[config.mk]
export PLATFORM = asap7
export DESIGN_NAME = weighted_rr_scheduler
export DESIGN_NICKNAME = d
export VERILOG_FILES = /design/src/rtl/weighted_rr_scheduler_pkg.sv /design/src/rtl/weighted_rr_scheduler_finder.sv /design/src/rtl/weighted_rr_scheduler.sv
export SDC_FILE = /design/constraint.sdc
export NUM_CORES = 1
export LEC_CHECK = 0
export BUFFER_PORTS_ARGS = -buffer_cell BUFx3_ASAP7_75t_R
export CAP_MARGIN = 5
export CELL_PAD_IN_SITES_DETAIL_PLACEMENT = 0
export CELL_PAD_IN_SITES_GLOBAL_PLACEMENT = 2
export CORE_UTILIZATION = 30
export CORNER = WC
export CTS_CLUSTER_DIAMETER = 15
export DETAILED_ROUTE_END_ITERATION = 6
export GPL_ROUTABILITY_DRIVEN = 1
export GPL_TIMING_DRIVEN = 0
export PLACE_DENSITY_LB_ADDON = 0.1
export SETUP_SLACK_MARGIN = 15.0
export SYNTH_ARGS = -nofsm -noshare
export SYNTH_HDL_FRONTEND = slang
export SYNTH_SLANG_ARGS = --single-unit
[constraint.sdc]
# times in ps, capacitances in fF
create_clock -name clk -period 720 [get_ports clk]
set_input_delay 72 -clock clk [delete_from_list [all_inputs] [get_ports clk]]
set_output_delay 72 -clock clk [all_outputs]
set_load 10 [all_outputs]
[src/rtl/weighted_rr_scheduler_pkg.sv]
// Shared encodings for the weighted round-robin output scheduler:
// operating modes and the two-state grant FSM.
package weighted_rr_scheduler_pkg;

    localparam logic [1:0] MODO_RR        = 2'd0;
    localparam logic [1:0] MODO_PESADO    = 2'd1;
    localparam logic [1:0] MODO_PRIORIDAD = 2'd2;
    localparam logic [1:0] MODO_PESADO_B  = 2'd3;

    typedef enum logic {
        IDLE  = 1'b0,
        SERVE = 1'b1
    } sched_state_t;

    function automatic logic is_weighted(input logic [1:0] m);
        return (m == MODO_PESADO) || (m == MODO_PESADO_B);
    endfunction

    function automatic logic is_strict(input logic [1:0] m);
        return m == MODO_PRIORIDAD;
    endfunction

endpackage

[src/rtl/weighted_rr_scheduler_finder.sv]
// Rotating first-one search: first set bit of mask_i at or after
// start_i, wrapping modulo N.
module rr_next_finder
    import weighted_rr_scheduler_pkg::*;
#(
    parameter  int N  = 4,
    localparam int IW = $clog2(N)
) (
    input  logic [N-1:0]  mask_i,
    input  logic [IW-1:0] start_i,
    output logic [IW-1:0] idx_o,
    output logic          found_o
);

    logic [2*N-1:0] dbl;

    assign dbl = {mask_i, mask_i};

    // Walk from the far end so the nearest hit is assigned last.
    always_comb begin
        idx_o   = '0;
        found_o = 1'b0;
        for (int i = N - 1; i >= 0; i--) begin
            if (dbl[int'(start_i) + i]) begin
                idx_o   = IW'(int'(start_i) + i);
                found_o = 1'b1;
            end
        end
    end

endmodule

[src/rtl/weighted_rr_scheduler.sv]
// Weighted round-robin / strict-priority grant logic for the FIFO
// output stage; holds a grant for up to the queue weight in pops.
module weighted_rr_scheduler
    import weighted_rr_scheduler_pkg::*;
#(
    parameter  int QUEUE_QUANTITY = 4,
    parameter  int MAX_WEIGHT     = 64,
    localparam int W              = $clog2(MAX_WEIGHT),
    localparam int IW             = $clog2(QUEUE_QUANTITY)
) (
    input  logic                        clk,
    input  logic                        rst,
    input  logic                        enb,
    input  logic [1:0]                  mode,
    input  logic [QUEUE_QUANTITY*W-1:0] pesos,
    input  logic [QUEUE_QUANTITY-1:0]   buf_empty,
    input  logic                        pop,
    output logic [IW-1:0]               selector,
    output logic                        selector_enb,
    output logic [W-1:0]                credit
);

    sched_state_t state_q, state_d;
    logic [IW-1:0] sel_q, sel_d;
    logic          sel_enb_q, sel_enb_d;
    logic [W-1:0]  credit_q, credit_d;
    logic [IW-1:0] ptr_q, ptr_d;

    logic [W-1:0]  peso [QUEUE_QUANTITY];
    logic [QUEUE_QUANTITY-1:0] elig;
    logic          weighted;
    logic          strict;
    logic [IW-1:0] sel_next;
    logic [IW-1:0] start;
    logic [IW-1:0] nxt_idx;
    logic          nxt_found;
    logic [W-1:0]  load_credit;
    logic          acc_pop;
    logic          burst_end;
    logic          preempt;

    assign weighted = is_weighted(mode);
    assign strict   = is_strict(mode);

    always_comb begin
        for (int q = 0; q < QUEUE_QUANTITY; q++) begin
            peso[q] = pesos[q*W +: W];
            elig[q] = !buf_empty[q] && (!weighted || (peso[q] != '0));
        end
    end

    // The served queue sits last in rotation from sel_q+1, so it is
    // only re-picked when nothing else is eligible.
    assign sel_next = sel_q + 1'b1;
    assign start    = strict ? '0
                    : (state_q == SERVE) ? sel_next : ptr_q;

    rr_next_finder #(
        .N (QUEUE_QUANTITY)
    ) u_finder (
        .mask_i  (elig),
        .start_i (start),
        .idx_o   (nxt_idx),
        .found_o (nxt_found)
    );

    assign load_credit = weighted ? peso[nxt_idx] : W'(1);
    assign acc_pop     = pop && sel_enb_q;
    assign burst_end   = (acc_pop && (credit_q <= W'(1)))
                       || (buf_empty[sel_q] && !pop);
    assign preempt     = strict && nxt_found && (nxt_idx != sel_q);

    always_comb begin
        state_d   = state_q;
        sel_d     = sel_q;
        sel_enb_d = sel_enb_q;
        credit_d  = credit_q;
        ptr_d     = ptr_q;
        if (enb) begin
            unique case (state_q)
                IDLE: begin
                    if (nxt_found) begin
                        state_d   = SERVE;
                        sel_d     = nxt_idx;
                        sel_enb_d = 1'b1;
                        credit_d  = load_credit;
                    end
                end
                SERVE: begin
                    if (acc_pop && (credit_q != '0)) begin
                        credit_d = credit_q - 1'b1;
                    end
                    if (burst_end || preempt) begin
                        if (burst_end) begin
                            ptr_d = sel_next;
                        end
                        if (nxt_found) begin
                            sel_d    = nxt_idx;
                            credit_d = load_credit;
                        end else begin
                            state_d   = IDLE;
                            sel_enb_d = 1'b0;
                            credit_d  = '0;
                        end
                    end
                end
                default: begin
                    state_d = IDLE;
                end
            endcase
        end
    end

    always_ff @(posedge clk or negedge rst) begin
        if (!rst) begin
            state_q   <= IDLE;
            sel_q     <= '0;
            sel_enb_q <= 1'b0;
            credit_q  <= '0;
            ptr_q     <= '0;
        end else begin
            state_q   <= state_d;
            sel_q     <= sel_d;
            sel_enb_q <= sel_enb_d;
            credit_q  <= credit_d;
            ptr_q     <= ptr_d;
        end
    end

    assign selector     = sel_q;
    assign selector_enb = sel_enb_q;
    assign credit       = credit_q;

endmodule

==> results of run 1 <==
==> final timing paths <==
kind / startpoint / end / slack (ps) / cells past startpoint
worst max-delay path: state_q$_DFFE_PN0P_ / credit[4]$_DFFE_PN0P_ / 52 / 10
worst min-delay path: rst / credit[4]$_DFFE_PN0P_ / 27 / 2
worst max register to register: state_q$_DFFE_PN0P_ / credit[4]$_DFFE_PN0P_ / 52 / 10
worst min register to register: selector_enb$_DFFE_PN0P_ / selector_enb$_DFFE_PN0P_ / 91 / 1
max in group asynchronous: rst / ptr_q[0]$_DFFE_PN0P_ / 669 / 2
min in group clk: enb / selector_enb$_DFFE_PN0P_ / 56 / 3
==> per-layer routing <==
metal  GRT usage  share of wire  up-vias
M1             -              -      758
M2         0.152           0.46     1000
M3         0.111           0.43       84
M4        0.0217          0.070       19
M5        0.0226          0.038        0
M6             0              0        0
M7             0              0        -
==> worst reg2reg max path: cells and delay by family (launching register included) <==
family                 cells  stage delay, ps
AO/OA/AOI/OAI              6             317
buffers and inverters      1              61
AND/OR/NAND/NOR            3             165
flip-flops                 1              98
==> flip-flops by register name, summed over array words and instances (netlist names) <==
register	count
credit	6
ptr_q	2
selector	2
selector_enb	1
state_q	1
==> kinds of logic (layout without fill, tap and decap cells) <==
logic type	after synthesis	count (layout)	share of synthesized area
and+or+nand+nor	81	81	0.347
AOI/OAI and AO/OA	56	56	0.339
DFF	12	12	0.211
other	1	12	0.00203
xor gates and xnor gates	3	3	0.0230
buffers and inverters	29	76	0.0778
==> report_power, final <==
group,total (mW),switching (mW),internal [mW]
Clock,0.00795,0.00461,0.00334
Sequential,0.0326,0.00760,0.0250
Combinational,0.136,0.0730,0.0624
==> Yosys cell counts <==
master | n | area (um^2)
AND2x2 | 17 | 1.49
AND3x1 | 9 | 0.787
AND4x1 | 3 | 0.306
AO211x2 | 2 | 0.467
AO21x1 | 12 | 1.05
AO221x1 | 4 | 0.583
AO22x1 | 2 | 0.262
AO31x2 | 1 | 0.233
AO32x1 | 2 | 0.233
AO33x2 | 1 | 0.146
AOI21x1 | 2 | 0.233
AOI221x1 | 2 | 0.408
AOI22x1 | 1 | 0.146
BUFx2 | 3 | 0.219
BUFx6f | 3 | 0.437
DFFASRHQNx1 | 12 | 4.55
INVx1 | 22 | 0.962
INVx2 | 1 | 0.0583
NAND2x1 | 19 | 1.66
NOR2x1 | 5 | 0.437
NOR3x1 | 3 | 0.481
OA211x2 | 8 | 0.933
OA21x2 | 9 | 0.919
OA31x2 | 5 | 1.09
OAI21x1 | 4 | 0.467
OAI22x1 | 1 | 0.146
OR2x2 | 8 | 0.700
OR3x1 | 9 | 0.787
OR4x1 | 7 | 0.714
OR5x1 | 1 | 0.117
TIEHIx1 | 1 | 0.0437
XNOR2x1 | 1 | 0.175
XNOR2x2 | 2 | 0.321
==> through the flow <==
| stage | hold slack (ps) | instances | power (mW) | setup WS [ps] | utilization |
|---|---|---|---|---|---|
| after detailed placement | 74.7 | 297 | 0.167 | 24.9 | 0.390 |
| after floorplan | 43.8 | 193 | 0.142 | 76.1 | - |
| after global routing | 23.5 | 302 | 0.184 | 28.5 | 0.397 |
| final | 26.9 | 302 | 0.176 | 52.2 | 0.397 |
| after global placement | 74.5 | 297 | 0.167 | 20.9 | 0.390 |
| after CTS | 4.54 | 300 | 0.175 | 36.9 | 0.394 |
==> cell type report <==
type                            instances  area (um^2)
Tap cell                               62         1.81
Sequential cell                        12         4.55
Inverter                               23         1.02
Clock buffer                            3        0.219
Timing Repair Buffer                   44         3.89
Buffer                                  6        0.656
Fill cell                             400         42.5
Tie cell                               12        0.525
Multi-Input combinational cell        140         15.3
==> repair_timing <==
item / in CTS / in global routing
endpoints found under the hold margin: 0 / 1
endpoints found under the setup margin: 0 / 1
setup buffers: 0 / 1
hold buffers: 0 / 1
==> qor.csv, run 1 <==
metric,value,unit
ant_nets,0,
io_pins,43,
worst_path_max_delay_cell,OR5x1,
critPathTopFamily,compound AO/OA/AOI/OAI gates,
m2_length,256,um
clock_path_buffers,2,
clock-skew-final,5.24,ps
ys_ff_latch,12,
setup_tns,0,ps
power_leakage,278,nW
cts.repair.resized,0,
powerDensity,6300,mW/mm^2
startpoint_type,register,
diodes,0,
placed_cell_area,27.5,um^2
max_cap_viol_count,0,
layout_common_cells,"BUFx3, INVx1, NAND2x1",
numCtsBuffers,3,
ys_warn_count,1,
synth_cells,182,
dpl.hpwl,471,um
hold_class,in -> async,
dr_wl_m4,39,um
syn-cell-area,21.6,um^2
slew_violations,0,
slew_headroom,0.572,
cp_common_cell,OA21x2,
critPathKind,reg -> reg,
drt_first_pass_iters,3,
cts_tree,done,
wl,554,um
clkTransAtPathRegs,33,ps
outcome,completed,
cts.sinks,12,
io_buffers,42,
ys_seq_area_frac,0.211,
grt_pass1_vias,1779,
drive_gt1_frac,0.446,
die_h,10.5,um
period_share,0.928,
via_per_inst,6.16,
nets,276,
insertion_delay,59,ps
ir_drop,0.00125,V
drt_iter0_drc,27,
grt_max_degree,13,
dieArea,110,um^2
layout_commonest_cell,BUFx3,
finalInstanceArea,28.0,um^2
grt_first_pass_wirelength,879,um
cp_cell_sequence,BUFx2 -> NOR2x1 -> AO221x1 -> OA21x2 -> OA31x2 -> AND3x1 -> OR5x1 -> OA21x2 -> OA211x2 -> AOI21x1,
cts-root-buf,BUFx2,
coreArea,70.5,um^2
critPathBufInv,1,
die_w,10.5,um
globalplace.congestion,0.535,
ctsHtreeMaxLevel,1,
hold_viol_final,0,
cp-end-kind,register,
initial_core_util,0.306,
slowest_delay,100,ps
grt-ovfl-total,0,
wl_m3,237,um
setup_viol,0,
cp_max_fo,10,
grtUsageTotal,0.0626,
crit_required,750,ps
drt-wirelength-per-cell,1.83,um
syn2layout_area_growth,29.7,%
drc,0,
dr_total_vias,1861,
ys_types,33,
fin_crit,668,ps
worst_pin_slew,137,ps
rows,31,
crit_arrival,698,ps
rsz0062_at_grt,no,
max_freq,1500,MHz
avgSynthCellArea,0.118,um^2
No activity file was read; power rests on OpenSTA's default activity.
==> inputs of run 2 (changes only) <==
--- a/config.mk
+++ b/config.mk
@@ -19,4 +19,6 @@
 export SETUP_SLACK_MARGIN = 15.0
 export SYNTH_ARGS = -nofsm -noshare
 export SYNTH_HDL_FRONTEND = slang
+export SYNTH_HIERARCHICAL = 1
+export SYNTH_MINIMUM_KEEP_SIZE = 0
 export SYNTH_SLANG_ARGS = --single-unit
==> run 2 against run 1 <==
Cell count fell by 1.7%. Die area fell by 5.8%. Setup slack got worse by 35 ps. Worst hold slack got worse by 23 ps. Global-route usage rose by 0.21 points. Combinational power rose by 7%.
==> qor.csv, run 2 <==
metric,value,unit,change
outcome,completed,,unchanged
ir_drop,0.00115,V,was 0.00125 V
grtUsageTotal,0.0647,,was 0.0626
power.internal,0.0986,mW,was 0.0907 mW
crit_arrival,737,ps,was 698 ps
cts_tree,done,,unchanged
power_leakage,277,nW,was 278 nW
dieArea,103,um^2,was 110 um^2
largest_reg_flops,6,,unchanged
layout_commonest_cell,BUFx3,,unchanged
place_ws,-19.7,ps,was 24.9 ps
drc,0,,unchanged
drt-wirelength-per-cell,1.76,um,was 1.83 um
cp_cell_sequence,BUFx6f -> XOR2x2 -> NOR2x1 -> AO221x1 -> INVx2 -> NAND2x1 -> AO21x1 -> OA211x2 -> BUFx12f -> XOR2x1 -> NAND2x1 -> AO21x1 -> BUFx6f -> OA31x2 -> BUFx6f -> OA211x2 -> AO21x2,,was BUFx2 -> NOR2x1 -> AO221x1 -> OA21x2 -> OA31x2 -> AND3x1 -> OR5x1 -> OA21x2 -> OA211x2 -> AOI21x1
setup_tns,0,ps,unchanged
layout_common_cells,"BUFx3, INVx1, NAND2x1",,unchanged
ys_ff_latch,12,,unchanged
critPathTopFamily,compound AO/OA/AOI/OAI gates,,unchanged
insertion_delay,61,ps,was 59 ps
cts-root-buf,BUFx2,,unchanged
dr_wl_m4,41,um,was 39 um
cp_max_fo,7,,was 10
clock_path_buffers,2,,unchanged
numCtsBuffers,3,,unchanged
slowest_delay,97,ps,was 100 ps
hold-worst-slack,3.54,ps,was 26.9 ps
slew_violations,0,,unchanged
grt_first_pass_wirelength,830,um,was 879 um
grt_max_degree,13,,unchanged
powerDensity,6890,mW/mm^2,was 6300 mW/mm^2
slew_headroom,0.660,,was 0.572
ys_seq_area_frac,0.227,,was 0.211
cp-end-kind,register,,unchanged
crit_required,754,ps,was 750 ps
worst_path_max_delay_cell,DFFASRHQNx1,,was OR5x1
rsz0062_at_grt,yes,,was no
fin_ws,17.0,ps,was 52.2 ps
globalplace.congestion,0.548,,was 0.535
worst_pin_slew,109,ps,was 137 ps
syn-cell-area,20.0,um^2,was 21.6 um^2
via_per_inst,6.14,,was 6.16
grt-ovfl-total,0,,unchanged
clkPwrFrac,0.046,,was 0.045
initial_core_util,0.316,,was 0.306
drt_first_pass_iters,3,,unchanged
grt_pass1_vias,1829,,was 1779
reg2reg_to,credit[0]$_DFFE_PN0P_,,was credit[4]$_DFFE_PN0P_
clock-skew-final,3.94,ps,was 5.24 ps
synth_area_leaders,"DFFASRHQNx1, OA211x2, NAND2x1",,"was DFFASRHQNx1, NAND2x1, AND2x2"
rrSetupSlack,17,ps,was 52 ps
avgSynthCellArea,0.114,um^2,was 0.118 um^2
die_w,10.2,um,was 10.5 um
ctsHtreeMaxLevel,1,,unchanged
dr_total_vias,1825,,was 1861
synth_most_common_cell,INVx1,,unchanged
m3_usage,0.127,,was 0.111
synth_top_area_frac,0.227,,was 0.211
cp_common_cell,BUFx6f,,was OA21x2
io_pins,43,,unchanged
timing.critical_path.from,selector[0]$_DFFE_PN0P_,,was state_q$_DFFE_PN0P_
synth_cells,175,,was 182
hold_viol_final,0,,unchanged
clkTransAtPathRegs,35,ps,was 33 ps
fin_crit,703,ps,was 668 ps
r2r_start,selector[0]$_DFFE_PN0P_,,was state_q$_DFFE_PN0P_
dpl.hpwl,428,um,was 471 um
diodes,0,,unchanged
max_freq,1420,MHz,was 1500 MHz
pwr-share-seq,0.167,,was 0.185
use_m2,0.142,,was 0.152
setup_viol,0,,unchanged
period_share,0.976,,was 0.928
p_switching,0.0853,mW,was 0.0852 mW
swShare,0.463,,was 0.484
critPathKind,reg -> reg,,unchanged
cts.sinks,12,,unchanged
die_h,10.2,um,was 10.5 um
io_buffers,41,,was 42
critPathBufInv,5,,was 1
cp.depth,17,,was 10
coreArea,63.4,um^2,was 70.5 um^2
async_flop_share,1.00,,unchanged
rows,29,,was 31
synthFlopType,DFFASRHQNx1,,unchanged
cts_hold_buf,0,,unchanged
busiest_layer,M2,,unchanged
ys_types,33,,unchanged
ys_warn_count,33,,was 1
rr_worst_depth,17,,was 10
hold_class,in -> async,,unchanged
drt_iter0_drc,29,,was 27
comb_power_share,0.787,,was 0.770
wl,522,um,was 554 um
synthTopCellsByCount,"INVx1, NAND2x1, OA211x2, DFFASRHQNx1",,"was INVx1, NAND2x1, AND2x2, AO21x1, DFFASRHQNx1"
m2_length,208,um,was 256 um
syn2layout_area_growth,33.6,%,was 29.7%
startpoint_type,register,,unchanged
wl_m3,243,um,was 237 um
ant_nets,0,,unchanged
use_m4,0.0157,,was 0.0217
drive_gt1_frac,0.464,,was 0.446
nets,275,,was 276
synth_area_leader_cell,DFFASRHQNx1,,unchanged
max_cap_viol_count,0,,unchanged
## run 2: cell types whose count changed in the layout (fill, tap and decap cells not counted), sizes merged, moves of 4 or more
cell | before | now
OR2 | 8 | 2
OA211 | 8 | 15
BUF | 53 | 62
AND2 | 17 | 6
INV | 23 | 34
OA33 | 0 | 4
OR3 | 9 | 5
OA31 | 5 | 1
## run 2: layout make-up
cell class / count / area (um^2)
Fill cell: 362 / 36.7
Multi-Input combinational cell: 119 / 12.8
Sequential cell: 12 / 4.55
Timing Repair Buffer: 51 / 4.34
Tap cell: 58 / 1.69
Inverter: 34 / 1.53
Buffer: 8 / 1.06
Tie cell: 12 / 0.525
Clock buffer: 3 / 0.219
## run 2: timing repair
| action | CTS | global route |
|---|---|---|
| gates cloned | 0 | 0 |
| resized for setup | 0 | 1 |
| pin swaps | 2 | 4 |
| endpoints found under the setup margin | 7 | 6 |
| setup buffers | 7 | 3 |
## run 2: per-stage QoR
step | instances | util | power (mW) | instance area, um^2
final | 297 | 0.422 | 0.184 | 26.8
after global routing | 297 | 0.422 | 0.192 | 26.8
after CTS | 294 | 0.418 | 0.182 | 26.5
after detailed placement | 285 | 0.409 | 0.171 | 25.9
after global placement | 285 | 0.409 | 0.170 | 25.9
after floorplan | 186 | - | 0.149 | 20.6
## run 2: cell families (layout without fill, tap and decap cells)
logic type | Yosys count | in the layout | share of synthesized area
AND/OR/NAND/NOR | 58 | 58 | 0.269
flip-flops | 12 | 12 | 0.227
XOR/XNOR | 6 | 6 | 0.0495
buffers and inverters | 43 | 96 | 0.130
AO/OA/AOI/OAI | 55 | 55 | 0.322
other | 1 | 12 | 0.00218
## run 2: worst max-delay path by stage
stage,endpoint,slack (ps)
finish,credit[0]$_DFFE_PN0P_,17
global route,credit[0]$_DFFE_PN0P_,-1
CTS,credit[0]$_DFFE_PN0P_,18
detailed placement,credit[0]$_DFFE_PN0P_,-20
global placement,credit[0]$_DFFE_PN0P_,-19
floorplan,credit[0]$_DFFE_PN0P_,8
## run 2: power groups by stage
| stage | sequential, mW | combinational (mW) | clock [mW] |
|---|---|---|---|
| final | 0.0308 | 0.145 | 0.00850 |
| after global routing | 0.0316 | 0.151 | 0.00887 |
| after CTS | 0.0309 | 0.143 | 0.00837 |
| after detailed placement | 0.0319 | 0.139 | 0 |
| after global placement | 0.0318 | 0.139 | 0 |
| after floorplan | 0.0305 | 0.118 | 0 |
## run 2: layer usage
metal / vias up / part of all wire
M5: 0 / 0.056
M3: 112 / 0.47
M1: 720 / -
M6: 0 / 0
M2: 968 / 0.40
M4: 25 / 0.079
M7: - / 0
